<file path="src/rtl/serial_frame_rx_if.sv">
// ---------------------------------------------------------------------------
// serial_frame_rx_if
//   Bundles the serial input side and the parallel result side of the
//   serial frame receiver.
//   Signals:
//     sin         serial data from the shift stage; idle level 1
//     bit_en      one-cycle bit strobe; sin is only meaningful with it
//     dout        last good received word (WIDTH bits)
//     dout_valid  1-cycle pulse; dout updated on the same edge
//     frame_err   1-cycle pulse; stop bit sampled as 0
//     parity_err  1-cycle pulse; parity mismatch
//     busy        receiver is inside a frame
//   Modports:
//     master  the upstream driver / downstream consumer side
//     slave   the receiver itself
// ---------------------------------------------------------------------------
interface serial_frame_rx_if #(
    parameter int unsigned WIDTH = 4
);
    logic             sin;
    logic             bit_en;
    logic [WIDTH-1:0] dout;
    logic             dout_valid;
    logic             frame_err;
    logic             parity_err;
    logic             busy;

    modport master (
        output sin,
        output bit_en,
        input  dout,
        input  dout_valid,
        input  frame_err,
        input  parity_err,
        input  busy
    );

    modport slave (
        input  sin,
        input  bit_en,
        output dout,
        output dout_valid,
        output frame_err,
        output parity_err,
        output busy
    );
endinterface

</file>
<file path="src/rtl/serial_frame_rx.sv">
// ---------------------------------------------------------------------------
// serial_frame_rx
//   Serial-to-parallel frame receiver for the LSB-first bitstream of the
//   4-bit shift-register stage. A frame is: start bit (0), WIDTH data bits
//   LSB first, optional parity bit, stop bit (1). Bits are taken only on
//   clock edges where bit_en is high.
//   Parameters:
//     WIDTH   data bits per frame, 1..16
//     PARITY  0 = none, 1 = even, 2 = odd
//   Ports:
//     clk     rising-edge clock
//     reset   asynchronous, active-high reset
//     rx      serial_frame_rx_if.slave: sin, bit_en in;
//             dout, dout_valid, frame_err, parity_err, busy out
// ---------------------------------------------------------------------------
module serial_frame_rx #(
    parameter int unsigned WIDTH  = 4,
    parameter int unsigned PARITY = 0
) (
    input  logic            clk,
    input  logic            reset,
    serial_frame_rx_if.slave rx
);

    localparam int unsigned    CW   = $clog2(WIDTH + 1);
    localparam logic [CW-1:0]  LAST = CW'(WIDTH - 1);

    typedef enum logic [1:0] {
        IDLE,
        DATA,
        PAR,
        STOP
    } state_t;

    state_t           state_q, state_d;
    logic [WIDTH-1:0] sr_q, sr_d;
    logic [CW-1:0]    cnt_q, cnt_d;
    logic             par_ok_q, par_ok_d;
    logic [WIDTH-1:0] dout_q, dout_d;
    logic             dout_valid_q, dout_valid_d;
    logic             frame_err_q, frame_err_d;
    logic             parity_err_q, parity_err_d;

    // Parity of the received data combined with the parity bit on sin.
    logic             par_sum;
    assign par_sum = (^sr_q) ^ rx.sin;

    always_ff @(posedge clk or posedge reset) begin
        if (reset) begin
            state_q      <= IDLE;
            sr_q         <= '0;
            cnt_q        <= '0;
            par_ok_q     <= 1'b1;
            dout_q       <= '0;
            dout_valid_q <= 1'b0;
            frame_err_q  <= 1'b0;
            parity_err_q <= 1'b0;
        end else begin
            state_q      <= state_d;
            sr_q         <= sr_d;
            cnt_q        <= cnt_d;
            par_ok_q     <= par_ok_d;
            dout_q       <= dout_d;
            dout_valid_q <= dout_valid_d;
            frame_err_q  <= frame_err_d;
            parity_err_q <= parity_err_d;
        end
    end

    always_comb begin
        state_d      = state_q;
        sr_d         = sr_q;
        cnt_d        = cnt_q;
        par_ok_d     = par_ok_q;
        dout_d       = dout_q;
        dout_valid_d = 1'b0;
        frame_err_d  = 1'b0;
        parity_err_d = 1'b0;

        if (rx.bit_en) begin
            unique case (state_q)
                IDLE: begin
                    if (!rx.sin) begin
                        state_d  = DATA;
                        cnt_d    = '0;
                        // Without a parity bit the frame is always parity-clean.
                        par_ok_d = 1'b1;
                    end
                end

                DATA: begin
                    // New bit enters at the MSB so the first bit ends at bit 0;
                    // written as shifts so WIDTH=1 needs no special slice.
                    sr_d  = (sr_q >> 1) | (WIDTH'(rx.sin) << (WIDTH - 1));
                    cnt_d = cnt_q + CW'(1);
                    if (cnt_q == LAST) begin
                        state_d = (PARITY != 0) ? PAR : STOP;
                    end
                end

                PAR: begin
                    par_ok_d = (PARITY == 2) ? par_sum : ~par_sum;
                    state_d  = STOP;
                end

                STOP: begin
                    state_d = IDLE;
                    if (!rx.sin) begin
                        frame_err_d = 1'b1;
                    end else if (par_ok_q) begin
                        dout_d       = sr_q;
                        dout_valid_d = 1'b1;
                    end else begin
                        parity_err_d = 1'b1;
                    end
                end

                default: state_d = IDLE;
            endcase
        end
    end

    assign rx.dout       = dout_q;
    assign rx.dout_valid = dout_valid_q;
    assign rx.frame_err  = frame_err_q;
    assign rx.parity_err = parity_err_q;
    assign rx.busy       = (state_q != IDLE);

endmodule
</file>
<file path="src/flat_wrapper.sv">
// flat-port wrapper written by rule: the top's interface ports become plain ports
module serial_frame_rx_flat 
#(
    parameter int unsigned WIDTH  = 4,
    parameter int unsigned PARITY = 0
)
  (clk, reset, rx_sin, rx_bit_en, rx_dout, rx_dout_valid, rx_frame_err, rx_parity_err, rx_busy);
  serial_frame_rx_if #(.WIDTH(WIDTH)) rx_i ();
  input  logic clk;
  input  logic reset;
  input wire logic [$bits(rx_i.sin)-1:0] rx_sin;
  input wire logic [$bits(rx_i.bit_en)-1:0] rx_bit_en;
  output wire logic [$bits(rx_i.dout)-1:0] rx_dout;
  output wire logic [$bits(rx_i.dout_valid)-1:0] rx_dout_valid;
  output wire logic [$bits(rx_i.frame_err)-1:0] rx_frame_err;
  output wire logic [$bits(rx_i.parity_err)-1:0] rx_parity_err;
  output wire logic [$bits(rx_i.busy)-1:0] rx_busy;
  assign rx_i.sin = rx_sin;
  assign rx_i.bit_en = rx_bit_en;
  assign rx_dout = rx_i.dout;
  assign rx_dout_valid = rx_i.dout_valid;
  assign rx_frame_err = rx_i.frame_err;
  assign rx_parity_err = rx_i.parity_err;
  assign rx_busy = rx_i.busy;
  serial_frame_rx #(.WIDTH(WIDTH), .PARITY(PARITY)) u_core (.clk(clk), .reset(reset), .rx(rx_i));
endmodule
</file>
<file path="config.mk">
export PLATFORM = ihp-sg13g2
export DESIGN_NAME = serial_frame_rx_flat
export DESIGN_NICKNAME = d
export VERILOG_FILES = /design/src/rtl/serial_frame_rx_if.sv /design/src/rtl/serial_frame_rx.sv /design/src/flat_wrapper.sv
export SDC_FILE = /design/constraint.sdc
export NUM_CORES = 1
export LEC_CHECK = 0
export BUFFER_PORTS_ARGS = -buffer_cell sg13g2_buf_2
export CORE_MARGIN = 20
export CORE_UTILIZATION = 31
export CTS_BUF_LIST = sg13g2_buf_8
export DETAILED_ROUTE_END_ITERATION = 8
export MAX_ROUTING_LAYER = Metal4
export PLACE_DENSITY = 0.52
export SLEW_MARGIN = 20
export SYNTH_ARGS = -nofsm -noshare
export SYNTH_HDL_FRONTEND = slang
export SYNTH_SLANG_ARGS = --single-unit
</file>
<file path="constraint.sdc">
create_clock -name clk -period 1.1 [get_ports clk]
set_clock_uncertainty 0.05 [all_clocks]
set_input_delay 0 -clock clk [delete_from_list [all_inputs] [get_ports clk]]
set_output_delay 0 -clock clk [all_outputs]
set_load 0.01 [all_outputs]
</file>
# Word-level counts from Yosys, hierarchy flattened
# Index checks and enable logic that the tools add are counted.
# op_classes
addsub	1
n_mux	18
bitwise_logic	3
n_reduce_logical	10
n_eq_ne	6
# ops
operator	count
$mux W1	12
$reduce_and A3 Y1	3
$pmux W2 S4	1
$pmux W3 S2	1
$reduce_bool A2 Y1	3
$eq A2 B2 Y1 const B	2
$mux W2	2
$or A3 B4 Y4	1
$reduce_and A4 Y1	1
$reduce_xor A4 Y1	1
$add A3 B1 Y3 const B	1
$eq A3 B2 Y1 const B	1
$mux W3	1
$eq A2 B1 Y1 const B	1
$logic_not A2 Y1	1
$ne A2 B1 Y1 const B	1
$ne A2 B2 Y1 const B	1
$pmux W1 S2	1
$reduce_and A2 Y1	1
$not A1 Y1	1
$xor A1 B1 Y1	1
# totals
elab_cells	46
inputBits	4
regBits	17
output_inout_bits	8

# Logic depth before layout (Yosys ltp)
# Gate-level depths: netlist of the first run.
# depth
ltp_word	4
ltp_mapped	4
ltp_nobuf	4

# Worst setup path after synthesis of the first run
# No wires, ideal clock.
# synth_path
path_kind	register to register
startpoint	reg u_core.state_q[0]
endpoint	reg u_core.dout_q[2] (netlist: u_core.rx.dout[2])
period_less_slack_ns	0.912
arrival_ns	0.740
setup_slack_ns	0.188
stages_incl_launch_ff	5
setup_time_ns	0.122
path_buffers	0
required_time_ns	0.928
path_cell_list	dfrbpq_1 -> and2_1 -> nand3_1 -> nor2_2 -> mux2_1
# synth_between
elab_chain_len	2
# synth_rtl
element	line	rtl
from (decl)	serial_frame_rx.sv:35	state_t state_q, state_d;
from (signal assigned)	serial_frame_rx.sv:59	state_q <= state_d;
$eq A2 B2 Y1	serial_frame_rx.sv:81	unique case (state_q)
$reduce_and A4 Y1 (no source line)	n/a	
to (signal assigned)	serial_frame_rx.sv:63	dout_q <= dout_d;
to (decl)	serial_frame_rx.sv:39	logic [WIDTH-1:0] dout_q, dout_d;
# No other way between the ends.
# A chain may end at the register's enable or synchronous reset.

# Worst setup path after layout of the first run
# layout_path
startpoint	reg u_core.state_q[0]
endpoint	reg u_core.dout_q[3] (netlist: u_core.rx.dout[3])
# The elaborated chain is that of the path after synthesis.

==> run metrics, run 1 <==
status complete, no violations; Reg area 832.8 sq um; DRT antenna net count 0; Synth area leader dfrbpq_1; Cell Count, Final, Fillers Out 86; crit-path max FO 8; Port Buf Inserts 11; grt total ovfl 0; Ant. Diodes 0; Slew Limit Fails 0; # Taps 0; most frequent cells in the layout 17 x dfrbpq_1, 12 x buf_2, 9 x mux2_1, 7 x inv_1; htree depth 2; GPL Wtd Cong 0.6155; family with the most delay on the worst path simple AND/OR/NAND/NOR gates; WL per Instance 21.53 um; TritonCTS buffer count 5; total wire length 1852 um; worst vdd rail ir drop 5200 uV; vias per cell 5.430; Hold Slack 0.03807 ns; Setup CP Type reg2reg; CTS tree built; HP Class in2reg; Synthesized Nets 65; Worst Path Required 1.07 ns; post-synthesis compound-gate area fraction 7.344%; top-area cell type share of the netlist area 62.45%; # DRC 0; aggregate negative setup slack 0 ns; Final Hold Vio Count 0; startpoint types register; buffer and inverter count on the worst path 0; First DRT Iteration DRCs 23; vias in the first global route 531; Worst Path Arrival 0.97 ns; Placement Cell Area 1471 sq um; num rows 16; Reg2Reg Setup Slack 0.1 ns; die footprint 11,150 sq um; shortest period the worst path allows 1.001 ns; max-fanout violation count 0; starting density of the core 33.78%; mux contribution to synthesized area 12.25%; final instance area 1622 sq um; # nets final 89; largest cells by area after synthesis dfrbpq_1 62%, mux2_1 12%, xnor2_1 4.4%; largest family of logic cells by synthesized area multiplexers; CTS root buffer buf_8; syn avg cell area 21.86 sq um; multi-input logic area 479.0 sq um; CP Depth 4; dpl hpwl 1418 um; sequential area share after synthesis 62.45%; reg2reg start u_core.state_q[0]; Mapped Area 1334 sq um; largest net degree at the start of global routing 9; via count 467; worst slew pin tran 0.1882 ns; Max-cap violations 0; max_slew headroom 92.49%; Critical Path Sink Type register; CTS sink count 17; Post-CTS Resized 0; clk buf depth 2; worst setup path start u_core.state_q[0]; worst reg2reg path depth 4; pwr dens 1385 nW/um^2; RSZ-0062 raised after global routing no; Crit-path slowest cell dfrbpq_1; crit path capture u_core.rx.dout[3]; HP Start rx_bit_en; r2r endpoint u_core.rx.dout[3]; wire length of the first global-routing pass 3081 um; Fill cells 247; Final period util 90.96%; Placeable Area 3948 sq um; final core utilization 41.08%; placed instance count 77; gr usage total 3.755%; Yosys cell types 18; # IOs 12; most common cell after layout, fill and taps aside dfrbpq_1; die width 105.6 um; Pre-antenna DRT Iters 4; Final setup violation count 0; post-synthesis instance total 61; critical-path cell list and2_1, nand3_1, nor2_2, mux2_1; Clk Latency, worst-skew pair 0.14 ns; layout overhead on the synthesized area 21.63%; synth warn 1; #FFs+latches synth 17; Simple-Gate Fraction of Synth Area 11.97%; share of cells above drive strength 1 22.09%; Die Ht 105.6 um; Fmax 999.5 MHz; post-synthesis xor/xnor area fraction 4.354%; clock-pin slew on the worst setup and hold paths 0.03 ns; Leak Pwr 154.2 nW; initial antenna violation count 0; delay of the slowest critical-path stage 0.25 ns
[per-layer routing]
| metal | global-route usage, % | up-vias | routed length (um) |
|---|---|---|---|
| Metal3 | 4.893 | 2 | 951 |
| Metal2 | 5.977 | 195 | 898 |
| Metal1 | - | 270 | - |
| Metal5 | - | - | 0 |
| Metal4 | 0 | 0 | 2 |
[sequential cells by signal, summed over array words and instances (netlist names)]
register / cells
u_core.cnt_q: 3
u_core.rx.frame_err: 1
u_core.sr_q: 4
u_core.rx.dout_valid: 1
u_core.rx.dout: 4
u_core.par_ok_q: 1
u_core.rx.parity_err: 1
u_core.state_q: 2
[worst min path at each step]
| stage | endpoint | slack [ns] | cells past startpoint |
|---|---|---|---|
| after CTS | u_core.state_q[0] | 0.03 | 3 |
| after global placement | u_core.rx.frame_err | 0.14 | 2 |
| final | u_core.state_q[0] | 0.04 | 3 |
| after detailed placement | u_core.rx.frame_err | 0.14 | 2 |
| after floorplan | u_core.rx.frame_err | 0.008 | 1 |
| after global routing | u_core.state_q[0] | 0.05 | 3 |
[synth_stat cells]
library cell and n:
a21o_1 4, nand2b_1 5, nand2_1 3, a21oi_1 3, and2_1 2, nor4_1 1, xnor2_1 4, or2_2 1
a22oi_1 1, nor2_1 2, nor3_1 1, inv_1 4, mux2_1 9, nand3_1 1, nor2_2 1, o21ai_1 1
nor2b_1 1, dfrbpq_1 17
[stage by stage]
step | power [mW] | worst slack [ns]
floorplan | 1.598 | 0.1876
global placement | 1.748 | 0.1385
detailed placement | 1.752 | 0.1018
CTS | 2.271 | 0.09846
global route | 2.373 | 0.02097
finish | 2.247 | 0.09946
[area by class of cell]
cell class                      count  area share [%]
Clock buffer                        5           7.271
Timing Repair Buffer               17           9.508
Clock inverter                      3           1.007
Inverter                            4           1.342
Sequential cell                    17           51.34
Multi-Input combinational cell     40           29.53
[where the power goes]
part / internal, mW / switching [mW]
Sequential: 1.16 / 0.116
Combinational: 0.280 / 0.180
Clock: 0.342 / 0.168
Total: 1.78 / 0.464
[kinds of logic (layout without fill, tap and decap cells)]
kind of cell / after synthesis / in the layout
AO/OA/AOI/OAI: 9 / 9
XOR/XNOR: 4 / 4
buffers and inverters: 4 / 29
flip-flops: 17 / 17
multiplexers: 9 / 9
AND/OR/NAND/NOR: 18 / 18
[worst min-delay path, delay by kind of cell]
kind	cells	cell delay (ns)
AO/OA/AOI/OAI	2	0.11
buffers and inverters	1	0.08
[what timing repair did]
| action | in CTS | in global routing |
|---|---|---|
| setup endpoints to repair | 0 | 0 |
| endpoints found under the hold margin | 1 | 0 |
| hold buffers | 1 | 0 |
| setup buffers | 0 | 0 |
Power figures use the tool's default switching activity.
==> run 2: changes to the inputs <==
GPL_TIMING_DRIVEN = 0   (was unset)
TNS_END_PERCENT = 50   (was unset)
==> run 2 against run 1 <==
Compared with the run above:
- sequential power hardly changed
- flip-flop and latch count stayed put
- total power is 0.17% lower
- critical path depth is 1 lower
- non-clock buffer count is 1 lower
- global-route usage is 0.32 points higher
- critical endpoint is now u_core.sr_q[3]
- largest cell class unchanged
==> run metrics, run 2 (synthesis results as in run 1) <==
critical-path cell list nand2_1, nor2_1, mux2_1; num rows 16 (unchanged); clk buf depth 2 (unchanged); crit path capture u_core.sr_q[3]; Fill cells 250 (+1.2%); startpoint types register; DRT antenna net count 0 (unchanged); worst slew pin tran 0.2676 ns (+0.07937 ns); crit-path max FO 8 (unchanged); GPL Wtd Cong 0.6134 (-0.34%); Pre-antenna DRT Iters 3 (-1); aggregate negative setup slack 0 ns (unchanged); reg2reg start u_core.state_q[0]; CTS sink count 17 (unchanged); vias per cell 5.482 (+0.96%); Worst Path Arrival 1.00 ns (+0.03 ns); grt total ovfl 0 (unchanged); pwr dens 1391 nW/um^2 (+0.39%); die footprint 11,150 sq um (unchanged); Tot Pwr 2.243 mW (-0.17%); # Taps 0 (unchanged); placed instance count 76 (-1.3%); worst vdd rail ir drop 5194 uV (-0.12%); largest net degree at the start of global routing 9 (unchanged); worst reg2reg path depth 3 (-1); starting density of the core 33.78% (unchanged); r2r endpoint u_core.sr_q[3]; gr usage total 4.075% (+0.32 points); Setup CP Type reg2reg; CTS root buffer buf_8; # DRC 0 (unchanged); Hold Slack 0.03480 ns (-0.003277 ns); Final period util 93.01% (+2.1 points); delay of the slowest critical-path stage 0.26 ns (about the same); WL per Instance 23.38 um (+8.6%); shortest period the worst path allows 1.023 ns (+0.02261 ns); Final setup violation count 0 (unchanged); HP Class in2reg; vias in the first global route 502 (-5.5%); TritonCTS buffer count 5 (unchanged); Slew Limit Fails 0 (unchanged); Worst Path Required 1.07 ns (about the same); Fmax 977.4 MHz (-2.2%); layout overhead on the synthesized area 20.95%; Ant. Diodes 0 (unchanged); worst setup path start u_core.state_q[0]; die width 105.6 um (unchanged); family with the most delay on the worst path simple AND/OR/NAND/NOR gates; Cell Count, Final, Fillers Out 85 (-1.2%); max-fanout violation count 0 (unchanged); dpl hpwl 1408 um (-0.66%); share of cells above drive strength 1 21.18% (-0.92 points); Placeable Area 3948 sq um (unchanged); most frequent cells in the layout 17 x dfrbpq_1, 11 x buf_2, 9 x mux2_1, 7 x inv_1; wl on Metal2 1045 um (+16%); Leak Pwr 153.6 nW (-0.37%); Clk Latency, worst-skew pair 0.14 ns (about the same); CP Depth 3 (-1); # IOs 12 (unchanged); Max-cap violations 0 (unchanged); status complete, no violations; # nets final 88 (-1.1%); Crit-path slowest cell nor2_1; Die Ht 105.6 um (unchanged); buffer and inverter count on the worst path 0 (unchanged); Reg2Reg Setup Slack 0.08 ns (-0.02 ns); wire length of the first global-routing pass 3160 um (+2.6%); CTS tree built; max_slew headroom 89.33% (-3.2 points); First DRT Iteration DRCs 22 (-4.3%); DR WL Metal4 3 um (+50%); Critical Path Sink Type register; most common cell after layout, fill and taps aside dfrbpq_1; total wire length 1987 um (+7.3%); clock-pin slew on the worst setup and hold paths 0.03 ns (about the same); RSZ-0062 raised after global routing no; via count 466 (-0.21%); Port Buf Inserts 11 (unchanged); Final Hold Vio Count 0 (unchanged); Metal3 wire length 939 um (-1.3%); final core utilization 40.85% (-0.23 points); htree depth 2 (unchanged); initial antenna violation count 0 (unchanged)
run 2: cell count changes in the layout (fill, tap and decap cells not counted), sizes merged:
cell / before / now
buf: 21 / 20
run 2: worst min path at each step:
stage	start	end	slack (ns)	depth (start not counted)
final	rx_bit_en	u_core.state_q[0]	0.03	3
after global routing	rx_bit_en	u_core.state_q[0]	0.04	3
after CTS	rx_bit_en	u_core.state_q[0]	0.03	3
after detailed placement	rx_sin	u_core.rx.frame_err	0.14	2
after global placement	rx_sin	u_core.rx.frame_err	0.14	2
after floorplan	rx_sin	u_core.rx.frame_err	0.008	1
run 2: worst register-to-register path, stage by stage (launching register included):
cell	delay (ns)
dfrbpq_1	0.24
nand2_1	0.14
nor2_1	0.26
mux2_1	0.22
run 2: report_power, final:
part	total (mW)	internal (mW)	switching (mW)
sequential	1.27	1.16	0.107
combinational	0.456	0.276	0.180
clock	0.520	0.342	0.178
run 2: routing by layer:
layer / track usage (%) / vias up / share of wire (%)
Metal2: 7.449 / 194 / 53
Metal3: 4.595 / 2 / 47
Metal5: - / - / 0
Metal4: 0 / 0 / 0.15
Metal1: - / 270 / -
run 2: layout make-up:
class / count / area, sq um / share of cell area, %
multi-input cells: 40 / 479.0 / 29.70
repair buffers: 16 / 145.2 / 8.999
flip-flops and latches: 17 / 832.8 / 51.63
inverters: 4 / 21.77 / 1.350
clock buffers: 5 / 117.9 / 7.312
clock inverters: 3 / 16.33 / 1.012
run 2: through the flow:
stage / setup slack [ns] / instance area, sq um
2_1_floorplan: 0.1876 / 1334
3_3_place_gp: 0.05744 / 1433
3_5_place_dp: 0.06230 / 1462
4_1_cts: 0.05884 / 1613
5_1_grt: 0.007440 / 1613
6_report: 0.07685 / 1613
run 2: what timing repair did:
action / CTS / global route
hold buffers: 1 / 0
resized for setup: 0 / 0
setup buffers: 0 / 0
hold endpoints to repair: 1 / 0
